[config.mk]
export PLATFORM = asap7
export DESIGN_NAME = apb_ral_slave
export DESIGN_NICKNAME = d
export VERILOG_FILES = /design/src/rtl/apb_ral_slave.sv
export SDC_FILE = /design/constraint.sdc
export NUM_CORES = 1
export LEC_CHECK = 0
export ABC_CLOCK_PERIOD_IN_PS = 310
export BUFFER_PORTS_ARGS = -buffer_cell BUFx2_ASAP7_75t_R
export CORE_MARGIN = 2.5
export CORE_UTILIZATION = 57
export CORNER = BC
export DETAILED_ROUTE_END_ITERATION = 10
export HOLD_SLACK_MARGIN = 8.0
export PLACE_DENSITY = 0.79
export SLEW_MARGIN = 20
export SYNTH_ARGS = -nofsm -noshare
export SYNTH_HDL_FRONTEND = slang
export SYNTH_SLANG_ARGS = --single-unit
[constraint.sdc]
# times in ps, capacitances in fF
create_clock -name pclk -period 310 [get_ports pclk]
set_clock_uncertainty 20 [all_clocks]
set_input_delay 15.5 -clock pclk [delete_from_list [all_inputs] [get_ports pclk]]
set_output_delay 15.5 -clock pclk [all_outputs]
set_load 1 [all_outputs]
[src/rtl/apb_ral_slave.sv]
`timescale 1ns/1ps
// apb_ral_slave: APB3 register block (CTRL, DATA0, DATA1, COUNT). Optional pslverr with APB_SLV_PSLVERR_EN.
// Latency: read data registered on the setup edge (valid in access cycle); writes commit on the access edge.
// Backpressure: none (no pready); every transfer is exactly one setup plus one access cycle.
module apb_ral_slave #(
    parameter logic [31:0] BASE_ADDR = 32'h0000_0000,
    parameter logic [31:0] DATA1_RST = 32'hA5A5_A5A5
) (
    input  logic        pclk,
    input  logic        presetn,
    input  logic        psel,
    input  logic        penable,
    input  logic        pwrite,
    input  logic [31:0] paddr,
    input  logic [31:0] pwdata,
`ifdef APB_SLV_PSLVERR_EN
    output logic        pslverr,
`endif
    output logic [31:0] prdata
);

    typedef enum logic [1:0] {
        ST_IDLE   = 2'd0,
        ST_SETUP  = 2'd1,
        ST_ACCESS = 2'd2
    } state_e;

    state_e      state_q, state_d;
    logic [7:0]  ctrl_q, ctrl_d;
    logic [31:0] data0_q, data0_d;
    logic [31:0] data1_q, data1_d;
    logic [31:0] count_q, count_d;
    logic [31:0] prdata_q, prdata_d;

    logic        setup_edge;
    logic        mapped;
    logic        wr_commit;
    logic [1:0]  reg_sel;
    logic [31:0] rd_val;

    assign setup_edge = psel & ~penable;
    assign mapped     = (paddr[31:4] == BASE_ADDR[31:4]) && (paddr[1:0] == 2'b00);
    assign reg_sel    = paddr[3:2];
    // Only the first access edge after a setup writes; extended or setup-less accesses do not.
    assign wr_commit  = (state_q == ST_SETUP) & psel & penable & pwrite & mapped;
    assign prdata     = prdata_q;

    always_comb begin
        state_d = state_q;
        unique case (state_q)
            ST_IDLE: begin
                if (psel && !penable) state_d = ST_SETUP;
            end
            ST_SETUP: begin
                if (!psel)        state_d = ST_IDLE;
                else if (penable) state_d = ST_ACCESS;
                else              state_d = ST_SETUP;
            end
            ST_ACCESS: begin
                if (!psel)         state_d = ST_IDLE;
                else if (!penable) state_d = ST_SETUP;
            end
            default: state_d = ST_IDLE;
        endcase
    end

    always_comb begin
        rd_val = '0;
        if (mapped) begin
            unique case (reg_sel)
                2'd0:    rd_val = {24'h0, ctrl_q};
                2'd1:    rd_val = data0_q;
                2'd2:    rd_val = data1_q;
                default: rd_val = count_q;
            endcase
        end
    end

    always_comb begin
        ctrl_d   = ctrl_q;
        data0_d  = data0_q;
        data1_d  = data1_q;
        count_d  = ctrl_q[0] ? count_q + 32'd1 : count_q;
        prdata_d = prdata_q;
        if (setup_edge && !pwrite) prdata_d = rd_val;
        if (wr_commit) begin
            unique case (reg_sel)
                2'd0: begin
                    // CNT_CLR is a pulse: it beats the increment and is never stored.
                    ctrl_d = {pwdata[7:2], 1'b0, pwdata[0]};
                    if (pwdata[1]) count_d = '0;
                end
                2'd1:    data0_d = pwdata;
                2'd2:    data1_d = pwdata;
                default: ;
            endcase
        end
    end

    always_ff @(posedge pclk or negedge presetn) begin
        if (!presetn) begin
            state_q  <= ST_IDLE;
            ctrl_q   <= '0;
            data0_q  <= '0;
            data1_q  <= DATA1_RST;
            count_q  <= '0;
            prdata_q <= '0;
        end else begin
            state_q  <= state_d;
            ctrl_q   <= ctrl_d;
            data0_q  <= data0_d;
            data1_q  <= data1_d;
            count_q  <= count_d;
            prdata_q <= prdata_d;
        end
    end

`ifdef APB_SLV_PSLVERR_EN
    logic pslverr_q, pslverr_d;

    // Re-evaluated on every setup edge, dropped on any other edge.
    assign pslverr_d = setup_edge & (~mapped | (pwrite & (reg_sel == 2'd3)));
    assign pslverr   = pslverr_q;

    always_ff @(posedge pclk or negedge presetn) begin
        if (!presetn) pslverr_q <= 1'b0;
        else          pslverr_q <= pslverr_d;
    end
`endif

endmodule

Yosys cells after proc, flatten, opt, wreduce, memory -nomap -nowiden
Index checks and enable logic that the tools add are counted.
- reduce and logical (&&, ||, !) cells: 13
- multiplexer cells: 12
- equality and inequality tests: 6
- add/subtract/negate cells: 1
- bitwise gates (word level): 6
- operators by type and width (cell ; number):
    $mux W32 ; 5
    $pmux W32 S3 ; 1
    $add A32 B1 Y32 const B ; 1
    $logic_not A28 Y1 ; 1
    $mux W2 ; 5
    $reduce_and A2 Y1 ; 4
    $logic_not A2 Y1 ; 3
    $pmux W2 S3 ; 1
    $and A1 B1 Y1 ; 5
    $eq A2 B1 Y1 const B ; 2
    $eq A2 B2 Y1 const B ; 2
    $logic_and A1 B1 Y1 ; 3
    $ne A3 B3 Y1 const B ; 1
    $logic_not A1 Y1 ; 2
    $ne A2 B2 Y1 const B ; 1
    $not A1 Y1 ; 1
- input port bits: 69
- logic and storage cells: 44
- register bits after elaboration: 137
- output and inout bits: 32

Longest topological paths before layout
Gate-level depths: netlist of run 1.
- depth after elaboration: 6
- depth in mapped cells: 7
- gate-level depth less buffers: 5

Worst setup path before layout of run 1
No wires, ideal clock.
- path kind: reg2reg
- start point: reg count_q[0]
- end point: reg count_q[17]
- slack: 48.4 ps
- period minus slack after synthesis: 261.6 ps
- arrival: 226.9 ps
- stages on the path, launching flop included: 8
- setup time: 14.6 ps
- required time: 275.4 ps
- buffers on the path: 2
- cell sequence: DFFASRHQNx1 OR4x1 BUFx2 OR4x1 BUFx3 OR4x1 XOR2x2 AND2x2
- cells in the longest elaborated chain, start to end: 5
- RTL lines (item ; line ; source):
    from (decl) ; 32 ; logic [31:0] count_q, count_d;
    from (signal assigned) ; 113 ; count_q <= count_d;
    $add A32 B1 Y32 (*) ; 83 ; count_d = ctrl_q[0] ? count_q + 32'd1 : count_q;
    $mux W32 (*) ; 83 ;
    $mux W32 ; 91 ; if (pwdata[1]) count_d = '0;
    $mux W32 ; 87 ; unique case (reg_sel)
    $mux W32 (*) ; 86 ; if (wr_commit) begin
    named net count_d[17] ; 32 ;
Mark *: on every way through the listed nets, which the timed path passes. The rest lies on a longest branch.
A chain may end at the register's enable or synchronous reset.

Worst setup path in the final report of run 1
- start point: reg state_q[1]
- end point: reg data1_q[12]
- cells in the longest elaborated chain, start to end: 6
- RTL lines (item ; line ; source):
    from (decl) ; 28 ; state_e state_q, state_d;
    from (signal assigned) ; 109 ; state_q <= state_d;
    $eq A2 B1 Y1 ; 45 ; assign wr_commit = (state_q == ST_SETUP) & psel & penable & pwrite & mapped;
    $and A1 B1 Y1 (4 in a row) ; 45 ;
    $reduce_and A2 Y1 (no line) ; -- ;
    to (signal assigned) ; 112 ; data1_q <= data1_d;
    to (decl) ; 31 ; logic [31:0] data1_q, data1_d;
No other way between the ends.

==> impl_metrics.yaml, run 1 <==
worst_setup_path:
  crit_required_ps: 336
  path_max_fanout: 34
  arrival_ps: 295
  endpoint_kind: "flop"
  crit_type: "reg -> reg"
  crit_path_start_kind: "flop"
sta:
  finalHoldViolations: 0
  rsz0062_at_grt: "no"
  slew_violations: 0
  slew_headroom: 0.529
  timing.final.crit_share: 0.867
  setup_viol: 0
  fin_tns_setup_ps: 0
  fmax_mhz: 3720
  worst_pin_slew_ps: 151
  post-route-min-period_ps: 269
synthesis:
  synth_area_um2: 102
  ys_seq_area_frac: 0.507
  ys_types: 25
  synth_seq_cells: 137
  synth_area_per_cell_um2: 0.158
  synthCells: 650
  ys_warn_count: 1
clock_network:
  h-tree-depth: 4
  cts_max_path_buffers: 2
  cts_tree: "done"
  cts_resized: 0
  clk_latency_ps: 62
  numCtsBuffers: 17
  root_buffer: "BUFx4"
  clk_pin_slew_ps: 11
  clock-sinks: 137
route:
  vias: 8495
  post-route-drc-count: 0
  drtAntennaViolNets: 0
  drt-initial-drc-count: 185
  dr.pass1.iters: 4
  wire_per_inst_um: 2.16
  wirelength_um: 2640
  vias_per_cell: 6.95
power_and_ir_drop:
  vdd_ir_drop_max_mv: 6.56
  p_leak_nw: 77.0
  total_power_mw: 1.36
  cellPowerDensity_mw_per_mm2: 9750
floorplanning:
  coreArea_um2: 173
  design.die.area_um2: 339
  rows: 48
  die_h_um: 18.4
  io-pin-count: 101
  start_util: 0.592
  die_w_um: 18.4
layout:
  final_cell_mix: "BUFx2 (338), DFFASRHQNx1 (137), TIEHIx1 (137)"
  final_common_cell: "BUFx2"
  num_antenna_cells: 0
  drive_gt1_frac: 0.477
  area_growth_pct: 36.3
  fin_nets: 1183
global_routing:
  grt_max_degree: 44
  grt_overflow: 0
  grt_pass1_wl_um: 4020
  grt_pass1_vias: 7760
  grt.total_usage: 0.0902
worst_hold_path:
  min_path_type: "in -> reg"
placement:
  port_buffers: 100
  globalplace.congestion: 0.548
  place_hpwl_um: 1690
status:
  status: "complete, no violations"
job:
  drv_cap: 0
==> report_power, final <==
| part | switching [mW] | internal, mW |
|---|---|---|
| clock network | 0.264 | 0.455 |
| registers | 0.000482 | 0.462 |
| logic | 0.0933 | 0.0848 |
==> state kept, by name, summed over array words and instances (netlist names) <==
signal,flops
count_q,32
data0_q,32
data1_q,32
prdata,32
ctrl_q,7
state_q,2
==> routing by layer <==
layer / part of all wire / global-route usage / vias up / routed length [µm]
M4: 0.11 / 0.0248 / 117 / 290
M3: 0.51 / 0.189 / 686 / 1360
M5: 0.058 / 0.0379 / 2 / 154
M2: 0.32 / 0.187 / 4598 / 833
M6: 0 / 0 / 0 / 0
M7: 0 / 0 / - / 0
M1: - / - / 3092 / -
==> metrics by stage <==
stage                     std cells  hold slack (ps)  cell area [µm²]   util  worst slack (ps)
after floorplan                 786            -30.3              108      -              48.4
after global placement          954             12.2              117  0.676              52.2
after detailed placement        954             12.7              117  0.676              48.5
after CTS                      1184            -49.4              137  0.791              44.5
after global routing           1222             8.76              140  0.807              38.2
final                          1222             10.8              140  0.807              41.2
==> worst paths after layout <==
check,cells past startpoint,end,slack (ps),from
min in group asynchronous,8,data0_q[2]$_DFFE_PN0P_,20,presetn
min,7,data1_q[18]$_DFFE_PN1P_,11,pwdata[18]
max,7,data1_q[12]$_DFFE_PN0P_,41,state_q[1]$_DFFE_PN0P_
max reg2reg,7,data1_q[12]$_DFFE_PN0P_,41,state_q[1]$_DFFE_PN0P_
min reg2reg,1,count_q[27]$_DFF_PN0_,25,count_q[27]$_DFF_PN0_
max in group asynchronous,9,prdata[15]$_DFFE_PN0P_,145,presetn
==> critical path, cell delays in order (launching register included) <==
cell and delay (ps):
DFFASRHQNx1 48, INVx1 9, OR4x1 30, OR4x2 41, BUFx6f 24, OAI21x1 22
OA21x2 18, BUFx2 13
==> what timing repair did <==
item                                   4_1_cts  5_1_grt
hold buffers                               199       38
setup buffers                                0        0
endpoints found under the hold margin      234      171
==> cells in the mapped netlist (all sizes together) <==
master | n | area (µm²)
DFFASRHQN | 137 | 51.9
OAI21 | 82 | 9.56
OA21 | 72 | 7.35
INV | 49 | 2.14
BUF | 48 | 3.69
AND2 | 32 | 2.80
AO21 | 32 | 2.80
AO22 | 32 | 4.20
OR3 | 27 | 2.36
OAI22 | 25 | 3.65
OR4 | 20 | 2.04
OR2 | 19 | 1.66
NAND2 | 18 | 1.57
OA211 | 16 | 1.87
AND3 | 15 | 1.31
XOR2 | 7 | 1.12
NOR2 | 5 | 0.437
OR5 | 5 | 0.583
NOR3 | 3 | 0.481
AOI21 | 2 | 0.233
AOI211 | 1 | 0.175
AOI221 | 1 | 0.204
TIEHI | 1 | 0.0437
XNOR2 | 1 | 0.160
==> cells by family (layout without fill, tap and decap cells) <==
logic type             Yosys count  count (layout)  synth area share
buffers and inverters           97             437            0.0570
AO/OA/AOI/OAI                  263             263             0.293
XOR/XNOR                         8               8            0.0125
flip-flops                     137             137             0.507
other                            1             137          0.000427
AND/OR/NAND/NOR                144             144             0.129
==> area by class of cell <==
type	count	area, µm²
flip-flops and latches	137	51.9
multi-input cells	415	44.6
fillers	684	33.3
repair buffers	357	26.6
tie cells	137	5.99
clock buffers	27	5.09
well taps	96	2.80
inverters	49	2.14
clock inverters	4	0.321
Note: power is estimated with default switching activity, not from simulation.
==> run 2, diff against run 1 <==
Settings changed: ABC_AREA set to 1, PLACE_DENSITY 0.79 to 0.78.
==> impl_metrics.yaml, run 2 <==
worst_setup_path:
  cp_slowest_cell: "DFFASRHQNx1"
  r2r_slack_ps: 40
  cp_slowest_stage_delay_ps: 42
  path_max_fanout: 18
  crit_path_start_kind: "flop"
  crit_type: "reg -> reg"
  crit_required_ps: 337
  arrival_ps: 298
  endpoint_kind: "flop"
  cp_cell_sequence: "INVx1 -> NOR3x1 -> NAND2x1 -> INVx1 -> NAND2x2 -> BUFx6f -> OAI21x1 -> NAND2x2 -> BUFx2"
placement:
  port_buffers: 100
  place_hpwl_um: 1960
  globalplace.congestion: 0.540
layout:
  drive_gt1_frac: 0.387
  num_antenna_cells: 0
  final_cell_mix: "BUFx2 (371), INVx1 (146), DFFASRHQNx1 (137), TIEHIx1 (137), NAND2x1 (109)"
  fin_util: 0.753
  final_common_cell: "BUFx2"
  area_growth_pct: 28.5
  fin_nets: 1478
sta:
  timing.final.crit_share: 0.872
  fin_tns_setup_ps: 0
  fmax_mhz: 3700
  finalHoldViolations: 0
  worst_pin_slew_ps: 123
  slew_violations: 0
  slew_headroom: 0.616
  rsz0062_at_grt: "no"
  setup_viol: 0
  post-route-min-period_ps: 270
route:
  wire_per_inst_um: 1.95
  drtAntennaViolNets: 0
  dr_wl_m3_um: 1590
  drt-initial-drc-count: 258
  vias_per_cell: 6.33
  post-route-drc-count: 0
  vias: 9693
  dr.pass1.iters: 4
  dr_wl_m4_um: 236
  wl_m2_um: 1040
  wirelength_um: 2980
synthesis:
  async_flop_share: 1.00
  synth_top_cell_by_area: "DFFASRHQNx1"
  synth_seq_cells: 137
  ys_warn_count: 1
  ys_types: 27
  synthCells: 908
  ys_seq_area_frac: 0.393
  synth_comb_area_leader: "simple AND/OR/NAND/NOR gates"
  synth-simple-area-share: 0.318
  synth_area_um2: 132
  synth_top_cell_area_share: 0.393
  synthFlopType: "DFFASRHQNx1"
  synth_area_per_cell_um2: 0.145
  synth_commonest_cells: "INVx1 (146), DFFASRHQNx1 (137), NAND2x1 (109), OAI21x1 (106), NAND3x1 (79)"
  synthAdderAreaFrac: 0
  synth.most_common_cell: "INVx1"
  synthTopCellsByArea: "DFFASRHQNx1 (39%), NAND3x1 (9.6%), OAI21x1 (9.4%)"
  synth-xor-area-share: 0.0267
  synth-compound-area-share: 0.160
power_and_ir_drop:
  p_clk_frac: 0.562
  p_leak_nw: 91.8
  power_frac_seq: 0.300
  cellPowerDensity_mw_per_mm2: 7420
  combPwrFrac: 0.138
  switchingPower_uw: 375
  vdd_ir_drop_max_mv: 3.80
  p_int_uw: 884
  p_sw_frac: 0.298
floorplanning:
  start_util: 0.586
  die_w_um: 20.2
  rows: 55
  io-pin-count: 101
  die_h_um: 20.2
  design.die.area_um2: 409
  coreArea_um2: 225
clock_network:
  clk_latency_ps: 62
  cts_tree: "done"
  h-tree-depth: 4
  root_buffer: "BUFx4"
  clock-sinks: 137
  clk_pin_slew_ps: 12
  numCtsBuffers: 17
  cts_max_path_buffers: 2
global_routing:
  grt_overflow: 0
  grt_pass1_vias: 9324
  grt.total_usage: 0.0892
  grt_pass1_wl_um: 4750
  grt_max_degree: 33
job:
  drv_cap: 0
worst_hold_path:
  min_path_type: "in -> reg"
status:
  status: "complete, no violations"
==> run 2: metrics by stage <==
stage	cell area [µm²]	instances	total power, mW	setup WS [ps]	hold slack [ps]
finish	170	1531	1.26	39.6	9.72
detailed placement	145	1232	0.506	62.5	9.80
global placement	145	1232	0.506	66.3	10.1
CTS	169	1516	1.25	47.6	-41.2
global route	170	1531	1.29	32.6	10.3
floorplan	138	1044	0.459	107	-30.3
==> run 2: final timing paths <==
check | startpoint | endpoint | cells after the start
setup reg to reg | state_q[1]$_DFFE_PN0P_ | data0_q[21]$_DFFE_PN0P_ | 9
setup / recovery | state_q[1]$_DFFE_PN0P_ | data0_q[21]$_DFFE_PN0P_ | 9
hold reg to reg | prdata[0]$_DFFE_PN0P_ | prdata[0]$_DFFE_PN0P_ | 1
min in group asynchronous | presetn | data0_q[16]$_DFFE_PN0P_ | 6
hold / removal | paddr[5] | prdata[1]$_DFFE_PN0P_ | 8
max in group asynchronous | presetn | prdata[0]$_DFFE_PN0P_ | 8
==> run 2: area by class of cell <==
type | instances | area, µm²
Tap cell | 110 | 3.21
Inverter | 149 | 6.56
Sequential cell | 137 | 51.9
Timing Repair Buffer | 397 | 30.1
Clock inverter | 5 | 0.365
Tie cell | 137 | 5.99
Clock buffer | 26 | 4.83
Fill cell | 990 | 55.7
Multi-Input combinational cell | 570 | 66.7
==> run 2: cell families (layout without fill, tap and decap cells) <==
family | Yosys count | in the layout
XOR/XNOR | 22 | 22
AND/OR/NAND/NOR | 368 | 368
AO/OA/AOI/OAI | 180 | 180
flip-flops | 137 | 137
buffers and inverters | 200 | 577
other | 1 | 137
==> run 2: worst max-delay path: cells and delay by family, from the launching register on <==
kind | cells | cell delay [ps]
AOI/OAI and AO/OA | 1 | 13
and+or+nand+nor | 4 | 85
DFF | 1 | 42
buffers and inverters | 4 | 77
==> run 2: what timing repair did <==
item                                    in CTS  in global routing
hold buffers                               253                 15
endpoints found under the hold margin      219                 19
setup buffers                                0                  0
endpoints found under the setup margin       0                  0
resized for setup                            0                  0
==> run 2: routing by layer <==
| metal | global-route usage | part of all wire | vias up |
|---|---|---|---|
| M5 | 0.0280 | 0.040 | 0 |
| M1 | - | - | 3720 |
| M4 | 0.0205 | 0.079 | 90 |
| M6 | 0 | 0 | 0 |
| M7 | 0 | 0 | - |
| M2 | 0.190 | 0.35 | 5309 |
| M3 | 0.192 | 0.53 | 574 |
==> run 2: power by group through the flow <==
stage | clock [mW] | sequential (mW) | combinational, mW
2_1_floorplan | 0 | 0.386 | 0.0724
3_3_place_gp | 0 | 0.386 | 0.120
3_5_place_dp | 0 | 0.386 | 0.120
4_1_cts | 0.706 | 0.378 | 0.167
5_1_grt | 0.732 | 0.377 | 0.182
6_report | 0.707 | 0.377 | 0.174
==> run 3, diff against run 2 <==
Settings changed: CORE_UTILIZATION 57 to 41, PLACE_DENSITY 0.78 to 0.62, SKIP_CTS_REPAIR_TIMING set to 1.
==> impl_metrics.yaml, run 3 (same netlist as run 2, synthesis figures left out) <==
layout:
  fin_area_um2: 169
  area_growth_pct: 28.0
  final_cell_mix: "BUFx2 (358), INVx1 (144), DFFASRHQNx1 (137), TIEHIx1 (137), NAND2x1 (109)"
  fin_util: 0.539
  fill_cells: 1683
  drive_gt1_frac: 0.384
  num_antenna_cells: 0
  final_common_cell: "BUFx2"
  fin_nets: 1464
status:
  status: "finished with violations"
  violations: "negative hold slack"
sta:
  slew_violations: 0
  worst_pin_slew_ps: 157
  timing.final.crit_share: 0.829
  holdWs_ps: -40.0
  fmax_mhz: 3890
  rsz0062_at_grt: "no"
  setup_viol: 0
  finalHoldViolations: 2
  fin_tns_setup_ps: 0
  slew_headroom: 0.510
  post-route-min-period_ps: 257
clock_network:
  cts_max_path_buffers: 2
  h-tree-depth: 4
  root_buffer: "BUFx4"
  clock-sinks: 137
  clk_pin_slew_ps: 13
  cts_tree: "done"
  numCtsBuffers: 17
  clk_latency_ps: 63
route:
  wl_m2_um: 1090
  drtAntennaViolNets: 0
  post-route-drc-count: 0
  dr_wl_m4_um: 228
  drt-initial-drc-count: 196
  dr.pass1.iters: 3
  vias_per_cell: 6.07
  wire_per_inst_um: 1.86
  routed.top_layer: "M5"
  wirelength_um: 2870
  vias: 9341
  dr_wl_m3_um: 1430
floorplanning:
  die_h_um: 22.9
  design.die.area_um2: 526
  start_util: 0.421
  io-pin-count: 101
  die_w_um: 22.9
  rows: 65
  coreArea_um2: 314
global_routing:
  grt_pass1_wl_um: 4200
  grt_overflow: 0
  grt_max_degree: 65
  grt_pass1_vias: 7676
  grt.total_usage: 0.0622
power_and_ir_drop:
  vdd_ir_drop_max_mv: 3.74
  p_leak_nw: 91.1
  cellPowerDensity_mw_per_mm2: 7290
  total_power_mw: 1.23
worst_setup_path:
  endpoint_kind: "flop"
  crit_path_start_kind: "flop"
  arrival_ps: 285
  path_max_fanout: 15
  r2r_slack_ps: 53
  crit_required_ps: 338
  setup.worst_path.start: "state_q[1]$_DFFE_PN0P_"
  r2r-end: "data0_q[26]$_DFFE_PN0P_"
  crit_type: "reg -> reg"
  r2r_cells: 9
  r2r-start: "state_q[1]$_DFFE_PN0P_"
worst_hold_path:
  min_from: "penable"
  holdPathStages: 3
  min_path_type: "in -> reg"
  worstHoldEndpoint: "state_q[1]$_DFFE_PN0P_"
placement:
  place_hpwl_um: 2020
  globalplace.congestion: 0.550
  placed_area_um2: 145
  port_buffers: 100
job:
  drv_cap: 0
## run 3: cell types whose count changed in the layout (fill, tap and decap cells not counted), moves of 2 or more
cell,before,now
INVx4,0,4
BUFx3,18,15
INVx2,3,5
INVx1,146,144
BUFx2,371,358
INVx5,0,5
INVx3,5,2
BUFx12,5,2
## run 3: power by group
part           switching (mW)  total, mW  internal [mW]
clock                   0.300      0.689          0.388
sequential           0.000438      0.377          0.376
combinational           0.100      0.167         0.0666
## run 3: worst max-delay path by stage
stage / to / slack (ps) / cells past startpoint
final: data0_q[26]$_DFFE_PN0P_ / 53 / 9
after global routing: data0_q[30]$_DFFE_PN0P_ / 44 / 9
after CTS: data0_q[28]$_DFFE_PN0P_ / 67 / 8
after detailed placement: data0_q[28]$_DFFE_PN0P_ / 71 / 8
after global placement: data0_q[26]$_DFFE_PN0P_ / 74 / 8
after floorplan: count_q[31]$_DFF_PN0_ / 107 / 7
## run 3: cell type report
class                   count  area [µm²]  area share
multi-input cells         570        66.7       0.394
flip-flops and latches    137        51.9       0.307
repair buffers            383        28.9       0.171
inverters                 149        6.59      0.0390
tie cells                 137        5.99      0.0355
clock buffers              21        4.08      0.0242
well taps                 130        3.79      0.0224
clock inverters            11        1.01     0.00595
## run 3: worst max-delay path, stage by stage, from the launching register on
cell and delay (ps):
DFFASRHQNx1 43, INVx1 13, NOR3x1 15, NAND2x1 19
INVx1 17, NAND2x2 37, BUFx3 34, OAI21x1 14
NAND2x2 12, BUFx2 14
## run 3: through the flow
step | setup WS (ps) | cells
after floorplan | 107 | 1044
after global placement | 74.2 | 1248
after detailed placement | 70.7 | 1248
after CTS | 67.4 | 1280
after global routing | 43.8 | 1538
final | 53.1 | 1538
## run 3: per-layer routing
| layer | track usage | vias to the layer above |
|---|---|---|
| M1 | - | 3693 |
| M2 | 0.139 | 5154 |
| M3 | 0.121 | 412 |
| M4 | 0.0203 | 82 |
| M5 | 0.0221 | 0 |
| M6 | 0 | 0 |
| M7 | 0 | - |
